## src/rtl/mem_port_arbiter.sv

```systemverilog
// Shares one single-port memory between instruction fetch and data load/store,
// running each access for a fixed number of wait states and acknowledging with a one-cycle pulse.
module mem_port_arbiter #(
    parameter int ADDR_W       = 32,
    parameter int DATA_W       = 32,
    parameter int WAIT_CYCLES  = 2,
    parameter int MAX_DATA_RUN = 2
) (
    input  logic              clk,
    input  logic              rst,
    input  logic              if_req,
    input  logic [ADDR_W-1:0] if_addr,
    output logic              if_ack,
    output logic [DATA_W-1:0] if_rdata,
    input  logic              d_req,
    input  logic              d_we,
    input  logic [ADDR_W-1:0] d_addr,
    input  logic [DATA_W-1:0] d_wdata,
    output logic              d_ack,
    output logic [DATA_W-1:0] d_rdata,
    output logic              mem_en,
    output logic              mem_we,
    output logic [ADDR_W-1:0] mem_addr,
    output logic [DATA_W-1:0] mem_wdata,
    input  logic [DATA_W-1:0] mem_rdata,
    output logic              busy
);

    typedef enum logic [1:0] {
        IDLE,
        ACCESS,
        RESP
    } state_t;

    localparam logic [3:0] WAIT_INIT = 4'(WAIT_CYCLES);
    localparam logic [1:0] RUN_LIMIT = 2'(MAX_DATA_RUN);

    state_t            state_reg;
    logic [3:0]        cnt_reg;
    logic [1:0]        run_reg;
    logic              grant_d_reg;
    logic              mem_en_reg;
    logic              mem_we_reg;
    logic [ADDR_W-1:0] mem_addr_reg;
    logic [DATA_W-1:0] mem_wdata_reg;
    logic              if_ack_reg;
    logic              d_ack_reg;
    logic [DATA_W-1:0] if_rdata_reg;
    logic [DATA_W-1:0] d_rdata_reg;
    logic              busy_reg;
    logic              fetch_wins;

    // Data normally wins; fetch wins only when it is alone or the data run hit its limit.
    assign fetch_wins = if_req && (!d_req || (run_reg == RUN_LIMIT));

    always_ff @(posedge clk or negedge rst) begin
        if (!rst) begin
            state_reg     <= IDLE;
            cnt_reg       <= '0;
            run_reg       <= '0;
            grant_d_reg   <= 1'b0;
            mem_en_reg    <= 1'b0;
            mem_we_reg    <= 1'b0;
            mem_addr_reg  <= '0;
            mem_wdata_reg <= '0;
            if_ack_reg    <= 1'b0;
            d_ack_reg     <= 1'b0;
            if_rdata_reg  <= '0;
            d_rdata_reg   <= '0;
            busy_reg      <= 1'b0;
        end else begin
            case (state_reg)
                IDLE: begin
                    if (if_req || d_req) begin
                        state_reg   <= ACCESS;
                        cnt_reg     <= WAIT_INIT;
                        busy_reg    <= 1'b1;
                        mem_en_reg  <= 1'b1;
                        grant_d_reg <= !fetch_wins;
                        if (fetch_wins) begin
                            mem_addr_reg  <= if_addr;
                            mem_we_reg    <= 1'b0;
                            mem_wdata_reg <= '0;
                            run_reg       <= '0;
                        end else begin
                            mem_addr_reg  <= d_addr;
                            mem_we_reg    <= d_we;
                            mem_wdata_reg <= d_wdata;
                            if (run_reg != 2'd3) begin
                                run_reg <= run_reg + 2'd1;
                            end
                        end
                    end
                end
                ACCESS: begin
                    if (cnt_reg != 4'd0) begin
                        cnt_reg <= cnt_reg - 4'd1;
                    end else begin
                        // Last access cycle: memory data is valid now, so capture it for the ack cycle.
                        state_reg     <= RESP;
                        mem_en_reg    <= 1'b0;
                        mem_we_reg    <= 1'b0;
                        mem_addr_reg  <= '0;
                        mem_wdata_reg <= '0;
                        if (grant_d_reg) begin
                            d_ack_reg   <= 1'b1;
                            d_rdata_reg <= mem_rdata;
                        end else begin
                            if_ack_reg   <= 1'b1;
                            if_rdata_reg <= mem_rdata;
                        end
                    end
                end
                RESP: begin
                    state_reg  <= IDLE;
                    if_ack_reg <= 1'b0;
                    d_ack_reg  <= 1'b0;
                    busy_reg   <= 1'b0;
                end
                default: begin
                    state_reg <= IDLE;
                end
            endcase
        end
    end

    assign mem_en    = mem_en_reg;
    assign mem_we    = mem_we_reg;
    assign mem_addr  = mem_addr_reg;
    assign mem_wdata = mem_wdata_reg;
    assign if_ack    = if_ack_reg;
    assign d_ack     = d_ack_reg;
    assign if_rdata  = if_rdata_reg;
    assign d_rdata   = d_rdata_reg;
    assign busy      = busy_reg;

endmodule

```

## config.mk

```make
export PLATFORM = ihp-sg13g2
export DESIGN_NAME = mem_port_arbiter
export DESIGN_NICKNAME = d
export VERILOG_FILES = /design/src/rtl/mem_port_arbiter.sv
export SDC_FILE = /design/constraint.sdc
export NUM_CORES = 1
export LEC_CHECK = 0
export BUFFER_PORTS_ARGS = -buffer_cell sg13g2_buf_2
export CAP_MARGIN = 30
export CORE_UTILIZATION = 53
export DETAILED_ROUTE_END_ITERATION = 10
export HOLD_SLACK_MARGIN = 0.15
export PLACE_DENSITY = 0.95
export SLEW_MARGIN = 10
export SYNTH_ARGS = -nofsm -noshare
export SYNTH_HDL_FRONTEND = slang
export SYNTH_SLANG_ARGS = --single-unit
export TNS_END_PERCENT = 50
```

## constraint.sdc

```tcl
create_clock -name clk -period 1.9 [get_ports clk]
set_input_delay 0.095 -clock clk [delete_from_list [all_inputs] [get_ports clk]]
set_output_delay 0.095 -clock clk [all_outputs]
set_load 0.05 [all_outputs]
```

==> impl_metrics.tcl, run 1 <==
set metrics [dict create \
    final_area_um2 17000 \
    crit_path_top_delay_cell "dlygate4sd3_1" \
    avgViaCountPerCell 6.14 \
    antenna_cells 0 \
    setup_violations 0 \
    grt_usage 0.143 \
    synth_top_area_cell "dfrbpq_1" \
    ant_nets 0 \
    wl_um 33900 \
    synth_area_leaders "dfrbpq_1 65%, mux2_1 6.9%, nand3_1 5.7%" \
    die_y_um 177 \
    path_class "flip-flop to flip-flop" \
    power_uw 16100 \
    power_leakage_uw 0.386 \
    htree_levels 5 \
    synth.cell_area_um2 10700 \
    cp-start-kind "flip-flop" \
    drv_cap 0 \
    grt_pass1_vias 5951 \
    grt_pass1_wl_um 49400 \
    setup_slack_ps 208 \
    tritoncts "built" \
    slew_headroom 0.826 \
    drive_above_1_share 0.355 \
    end_kind "flip-flop" \
    cp_cell_sequence "inv_1, o21ai_1, buf_1, buf_1, nand3_1, nand3_1, dlygate4sd3_1" \
    hold_violations 0 \
    yosysWarnings 1 \
    dp_hpwl_um 20100 \
    hold_path.class "input pin to flip-flop" \
    critical_path.max_stage_delay_ps 370 \
    netlist.area_leader.share 0.647 \
    wire_per_inst_um 34.4 \
    ios 266 \
    clk_latency_ps 360 \
    setup_tns_ps 0 \
    whs_ps 294 \
    numCtsBuffers 49 \
    cts_buffer_depth 3 \
    route.metal3.wl_um 11800 \
    cpLargestDelayFamily "buffers and inverters" \
    root_buffer "buf_8" \
    cts_num_sinks 142 \
    synth_area_per_cell_um2 22.2 \
    core_area_um2 19900 \
    min_period_ps 1690 \
    violations "fanout limit" \
    critPathMaxFanout 8 \
    skew_ps 6.74 \
    power_density_nw_per_um2 951 \
    grt_setup_unrepaired "no" \
    drtPass1Iterations 4 \
    vias 6058 \
    r2r-start "run_reg[1]$_DFFE_PN0P_" \
    place_congestion 0.587 \
    placedInstanceArea_um2 13200 \
    yosysSeqAreaShare 0.647 \
    drc 0 \
    initial_core_util 0.541 \
    cts-resized-gates 0 \
    startpoint "run_reg[1]$_DFFE_PN0P_" \
    hp-start "d_addr[23]" \
    syn2layout_area_growth_pct 57.9 \
    fmax_mhz 591 \
    die_w_um 177 \
    antenna_found_initial 0 \
    synthDistinctLibCells 29 \
    clkTransAtPathRegs_ps 30 \
    fin_crit_sh 0.890 \
    cp.arrival_ps 1930 \
    syn_nets 618 \
    fillCellCount 549 \
    dieArea_um2 31500 \
    drv_fanout 1 \
    route.metal4.wl_um 2700 \
    crit_buf_inv 4 \
    grt_max_degree 17 \
    gr-total-overflow 0 \
    ir_worst_vdd_mv 12.0 \
    taps 0 \
    outcome "finished, violations left" \
    rows 37 \
    port_buffers 265 \
    synthCells 485 \
    drt_iter0_drc 610 \
    required_ps 2140 \
    ys_seq_elements 142 \
    wl_metal2_um 19400 \
    preCtsSetupSlack_ps 398 \
    nNetsFinal 1107 \
    worst_pin_slew_ps 436 \
    slew_violations 0 \
]
[through the flow]
step	util	std cells
2_1_floorplan	-	485
3_3_place_gp	0.663	786
3_5_place_dp	0.663	786
4_1_cts	0.853	983
5_1_grt	0.854	986
6_report	0.854	986
[final cells by class]
cell class	instances	area [µm²]	share of cell area
Clock inverter	14	76.2	0.00449
Multi-Input combinational cell	269	3040	0.179
Sequential cell	142	6960	0.410
Timing Repair Buffer	473	5170	0.305
Inverter	39	214	0.0126
Clock buffer	49	1500	0.0887
[worst register-to-register path: stages (launching register included)]
cell and delay, ps:
dfrbpq_1 190, inv_1 60, o21ai_1 330, buf_1 220
buf_1 200, nand3_1 140, nand3_1 60, dlygate4sd3_1 370
[logic make-up (layout without fill, tap and decap cells)]
group | after synthesis | count (layout) | synth area share
compound gates | 49 | 49 | 0.0487
buf+inv | 74 | 575 | 0.0692
flops | 142 | 142 | 0.647
mux | 64 | 64 | 0.112
simple gates | 156 | 156 | 0.123
[metal layers]
| metal | global-route usage | part of all wire | vias to the layer above |
|---|---|---|---|
| Metal1 | - | - | 2779 |
| Metal2 | 0.416 | 0.57 | 2930 |
| Metal3 | 0.168 | 0.35 | 349 |
| Metal4 | 0.0190 | 0.080 | 0 |
| Metal5 | 0 | 0 | - |
[cells in the mapped netlist (all sizes together)]
| library cell | count |
|---|---|
| dfrbpq | 142 |
| a21o | 4 |
| or2 | 1 |
| and3 | 1 |
| nor4 | 2 |
| and2 | 3 |
| a22oi | 36 |
| nor2b | 2 |
| buf | 35 |
| nand3b | 1 |
| nand3 | 67 |
| nor2 | 6 |
| nand2b | 3 |
| nor3 | 2 |
| inv | 39 |
| or4 | 1 |
| nand2 | 67 |
| o21ai | 7 |
| mux2 | 64 |
| a21oi | 2 |
[power by group]
group          internal (µW)  switching, µW
clock                   2520           1160
sequential              5910            566
combinational           2320           3670
[cells in the final DEF, fill, tap and decap left out, types with 2 or more instances in the layout]
cell,count
a21o_1,4
a21oi_1,2
a22oi_1,36
and2_1,3
buf_1,65
buf_16,16
buf_2,271
buf_4,2
buf_8,34
dfrbpq_1,142
dlygate4sd3_1,134
inv_1,52
mux2_1,41
mux2_2,23
nand2_1,66
nand2b_1,3
nand3_1,67
nor2_1,5
nor2b_1,2
nor3_1,2
o21ai_1,7
[path summary, 6_finish.rpt]
check | endpoint | slack, ps | cells past startpoint
max | mem_addr[26]$_DFFE_PN0P_ | 210 | 7
min | mem_addr[23]$_DFFE_PN0P_ | 290 | 4
max reg2reg | mem_addr[26]$_DFFE_PN0P_ | 210 | 7
min reg2reg | mem_wdata[9]$_DFFE_PN0P_ | 300 | 2
max in group asynchronous | cnt_reg[3]$_DFFE_PN0P_ | 900 | 5
min in group asynchronous | d_rdata[21]$_DFFE_PN0P_ | 500 | 3
[repair_timing]
item,in CTS,in global routing
setup endpoints to repair,0,2
setup buffers,0,3
endpoints found under the hold margin,134,0
hold buffers,134,0
Power figures use the tool's default switching activity.
==> run 2, diff against run 1 <==
--- a/config.mk
+++ b/config.mk
@@ -7,6 +7,7 @@
 export LEC_CHECK = 0
 export BUFFER_PORTS_ARGS = -buffer_cell sg13g2_buf_2
 export CAP_MARGIN = 30
+export CORE_MARGIN = 20
 export CORE_UTILIZATION = 53
 export DETAILED_ROUTE_END_ITERATION = 10
 export HOLD_SLACK_MARGIN = 0.15
==> impl_metrics.tcl, run 2 (synthesis gave the netlist of run 1 again) <==
set metrics [dict create \
    hold_violations 0 \
    htree_levels 5 \
    r2r_setup_slack_ps 120 \
    fin_cells 980 \
    r2r-start "cnt_reg[0]$_DFFE_PN0P_" \
    ir_worst_vdd_mv 7.85 \
    taps 0 \
    numCtsBuffers 49 \
    hold_path.class "input pin to flip-flop" \
    syn2layout_area_growth_pct 57.5 \
    fin_crit_sh 0.939 \
    tritoncts "built" \
    r2r-end "mem_addr[27]$_DFFE_PN0P_" \
    cp.arrival_ps 2030 \
    path_class "flip-flop to flip-flop" \
    min_period_ps 1780 \
    outcome "finished, violations left" \
    place_congestion 0.614 \
    holdPathEnd "mem_addr[17]$_DFFE_PN0P_" \
    drv_fanout 1 \
    die_y_um 182 \
    cts_num_sinks 142 \
    power_leakage_uw 0.356 \
    gr-total-overflow 0 \
    drtPass1Iterations 5 \
    hp-start "d_addr[17]" \
    fillCellCount 517 \
    grt_setup_unrepaired "no" \
    drive_above_1_share 0.357 \
    dieArea_um2 33300 \
    slew_violations 0 \
    drc 0 \
    rows 36 \
    required_ps 2150 \
    initial_core_util 0.556 \
    fmax_mhz 561 \
    grt_pass1_vias 5980 \
    critPathMaxFanout 7 \
    vias 6029 \
    whs_ps 290 \
    clk_latency_ps 370 \
    wl_metal2_um 19200 \
    die_w_um 182 \
    setup_tns_ps 0 \
    root_buffer "buf_8" \
    drt_iter0_drc 574 \
    cp-start-kind "flip-flop" \
    grt_pass1_wl_um 49900 \
    antenna_found_initial 0 \
    route.metal3.wl_um 12300 \
    dp.cells 780 \
    cts_buffer_depth 3 \
    setup_violations 0 \
    wl_um 34000 \
    power_density_nw_per_um2 952 \
    r2r_cells 8 \
    final_cell_mix "273 x buf_2, 142 x dfrbpq_1, 136 x dlygate4sd3_1, 67 x nand3_1, 66 x nand2_1" \
    ios 266 \
    route.metal4.wl_um 2550 \
    grt_usage 0.135 \
    skew_ps 9.63 \
    violations "fanout limit" \
    fin_util 0.875 \
    wire_per_inst_um 34.7 \
    final_common_cell "buf_2" \
    dp_hpwl_um 21700 \
    nNetsFinal 1101 \
    worst_pin_slew_ps 317 \
    end_kind "flip-flop" \
    ant_nets 0 \
    core_area_um2 19300 \
    preCtsSetupSlack_ps 472 \
    antenna_cells 0 \
    drv_cap 0 \
    setup_slack_ps 117 \
    clkTransAtPathRegs_ps 30 \
    slew_headroom 0.873 \
    port_buffers 265 \
    whs_path_depth 4 \
    grt_max_degree 17 \
    avgViaCountPerCell 6.15 \
]
==> run 2: changes by cell type in the layout (fill, tap and decap cells not counted), sizes merged <==
| cell | previous run | this run |
|---|---|---|
| dlygate4sd3 | 134 | 136 |
| buf | 388 | 380 |
==> run 2: repair_timing <==
| item | in CTS | in global routing |
|---|---|---|
| setup buffers | 0 | 1 |
| hold buffers | 136 | 0 |
| resized for setup | 0 | 2 |
| hold endpoints to repair | 139 | 0 |
| endpoints found under the setup margin | 0 | 6 |
==> run 2: worst max path at each step <==
| stage | to | slack, ps | startpoint |
|---|---|---|---|
| after floorplan | d_rdata[10]$_DFFE_PN0P_ | 790 | cnt_reg[1]$_DFFE_PN0P_ |
| after global placement | if_rdata[28]$_DFFE_PN0P_ | 530 | cnt_reg[1]$_DFFE_PN0P_ |
| after detailed placement | if_rdata[30]$_DFFE_PN0P_ | 470 | cnt_reg[1]$_DFFE_PN0P_ |
| after CTS | mem_addr[23]$_DFFE_PN0P_ | 60 | run_reg[1]$_DFFE_PN0P_ |
| after global routing | mem_addr[27]$_DFFE_PN0P_ | 20 | cnt_reg[0]$_DFFE_PN0P_ |
| final | mem_addr[27]$_DFFE_PN0P_ | 120 | cnt_reg[0]$_DFFE_PN0P_ |
==> run 2: stage by stage <==
stage | power (µW) | instance area (µm²)
finish | 16100 | 16900
global route | 16700 | 16900
CTS | 15900 | 16900
detailed placement | 11600 | 13100
global placement | 11400 | 13100
floorplan | 10000 | 10700
==> run 2: power breakdown <==
| part | total (µW) | switching (µW) | internal [µW] |
|---|---|---|---|
| logic | 6010 | 3700 | 2300 |
| clock network | 3630 | 1110 | 2510 |
| registers | 6480 | 567 | 5910 |
| total | 16100 | 5380 | 10700 |
==> run 2: metal layers <==
metal	part of all wire	global-route usage
Metal5	0	0
Metal3	0.36	0.164
Metal4	0.075	0.00916
Metal2	0.56	0.396
==> run 2: area by class of cell <==
| class | instances | area, µm² | area share |
|---|---|---|---|
| Sequential cell | 142 | 6960 | 0.411 |
| Timing Repair Buffer | 467 | 5130 | 0.303 |
| Multi-Input combinational cell | 269 | 3040 | 0.180 |
| Clock buffer | 49 | 1500 | 0.0889 |
| Inverter | 39 | 214 | 0.0127 |
| Clock inverter | 14 | 76.2 | 0.00450 |
==> run 2: critical path, cell delays in order, from the launching register on <==
cell           delay, ps
dfrbpq_1             220
nor4_2               220
a22oi_1              240
buf_4                160
buf_1                100
buf_2                120
nand2_1               50
nand3_1              110
dlygate4sd3_1        430
==> run 3, diff against run 2 <==
==> constraint.sdc (replaced) <==
create_clock -name clk -period 1.9 [get_ports clk]
set_input_delay 0.19 -clock clk [delete_from_list [all_inputs] [get_ports clk]]
set_output_delay 0.19 -clock clk [all_outputs]
set_load 0.05 [all_outputs]
==> impl_metrics.tcl, run 3 (synthesis gave the netlist of run 1 again) <==
set metrics [dict create \
    drv_fanout 1 \
    drt_iter0_drc 474 \
    gr-total-overflow 0 \
    cts-resized-gates 0 \
    slew_headroom 0.850 \
    grt_pass1_vias 6033 \
    fin_crit_sh 0.903 \
    fmax_mhz 583 \
    root_buffer "buf_8" \
    r2r-start "run_reg[1]$_DFFE_PN0P_" \
    core_area_um2 19300 \
    critPathMaxFanout 8 \
    skew_ps 5.17 \
    fin_util 0.876 \
    hp-start "mem_we$_DFFE_PN0P_" \
    ios 266 \
    final_common_cell "buf_2" \
    die_w_um 182 \
    syn2layout_area_growth_pct 57.6 \
    setup_tns_ps 0 \
    cp-start-kind "flip-flop" \
    dieArea_um2 33300 \
    cp.arrival_ps 1950 \
    initial_core_util 0.556 \
    die_y_um 182 \
    route.metal3.wl_um 12400 \
    wire_per_inst_um 35.7 \
    r2r_setup_slack_ps 180 \
    tritoncts "built" \
    hold_path.class "flip-flop to flip-flop" \
    numCtsBuffers 49 \
    whs_path_depth 2 \
    path_class "flip-flop to flip-flop" \
    grt_max_degree 17 \
    taps 0 \
    rows 36 \
    port_buffers 265 \
    cts_buffer_depth 3 \
    htree_levels 5 \
    dp_hpwl_um 21600 \
    dp.cells 784 \
    drive_above_1_share 0.359 \
    antenna_found_initial 0 \
    end_kind "flip-flop" \
    outcome "finished, violations left" \
    grt_pass1_wl_um 50400 \
    violations "fanout limit" \
    slew_violations 0 \
    drv_cap 0 \
    setup_violations 0 \
    min_period_ps 1720 \
    r2r-end "mem_addr[12]$_DFFE_PN0P_" \
    ir_worst_vdd_mv 9.49 \
    grt_setup_unrepaired "no" \
    worst_pin_slew_ps 376 \
    clk_latency_ps 360 \
    fin_cells 982 \
    vias 6008 \
    power_uw 16200 \
    avgViaCountPerCell 6.12 \
    ant_nets 0 \
    route.metal4.wl_um 2700 \
    clkTransAtPathRegs_ps 30 \
    place_congestion 0.613 \
    power_density_nw_per_um2 956 \
    grt_usage 0.137 \
    final_cell_mix "274 x buf_2, 142 x dfrbpq_1, 132 x dlygate4sd3_1, 67 x nand3_1, 66 x nand2_1" \
    whs_ps 310 \
    nNetsFinal 1103 \
    cts_num_sinks 142 \
    antenna_cells 0 \
    grt.busiest_layer "Metal2" \
    required_ps 2130 \
    metal3_usage 0.165 \
    wl_metal2_um 19900 \
    grtUsagemetal2 0.393 \
    r2r_cells 7 \
    drc 0 \
    power_leakage_uw 0.358 \
    wl_um 35100 \
    use_metal4 0.0195 \
    hold_violations 0 \
    drtPass1Iterations 5 \
    holdPathEnd "mem_we$_DFFE_PN0P_" \
]
==> run 3: critical path, stage by stage (launching register included) <==
cell	delay (ps)
dfrbpq_1	190
inv_1	60
o21ai_1	320
buf_1	240
buf_1	190
nand3_1	130
nand3_1	70
dlygate4sd3_1	390
==> run 3: how the worst max path moves through the flow <==
stage / start / to
2_1_floorplan: cnt_reg[1]$_DFFE_PN0P_ / d_rdata[10]$_DFFE_PN0P_
3_3_place_gp: cnt_reg[1]$_DFFE_PN0P_ / d_rdata[25]$_DFFE_PN0P_
3_5_place_dp: cnt_reg[1]$_DFFE_PN0P_ / d_rdata[26]$_DFFE_PN0P_
4_1_cts: d_req / mem_addr[8]$_DFFE_PN0P_
5_1_grt: state_reg[0]$_DFFE_PN0P_ / mem_addr[12]$_DFFE_PN0P_
6_report: run_reg[1]$_DFFE_PN0P_ / mem_addr[12]$_DFFE_PN0P_
==> run 3: metal layers <==
layer / vias up / part of all wire
Metal5: - / 0
Metal4: 0 / 0.077
Metal3: 354 / 0.35
Metal2: 2901 / 0.57
Metal1: 2753 / -
==> run 3: per-stage QoR <==
stage	area (µm²)	worst slack, ps
5_1_grt	16900	72.9
2_1_floorplan	10700	787
3_3_place_gp	13200	521
6_report	16900	183
4_1_cts	16900	104
3_5_place_dp	13200	396
==> run 3: area by class of cell <==
cell class / instances / area [µm²]
clock buffer: 49 / 1500
multi-input combinational: 269 / 3040
clock inverter: 14 / 76.2
timing repair buffer: 469 / 5140
fill: 501 / 2400
inverter: 39 / 214
sequential: 142 / 6960
==> run 3: timing repair <==
item / 4_1_cts / 5_1_grt
setup endpoints to repair: 0 / 3
hold endpoints to repair: 133 / 0
setup buffers: 0 / 3
hold buffers: 132 / 0
==> run 3: power breakdown <==
part	internal (µW)	switching [µW]
Sequential	5910	567
Clock	2510	1100
Combinational	2340	3760
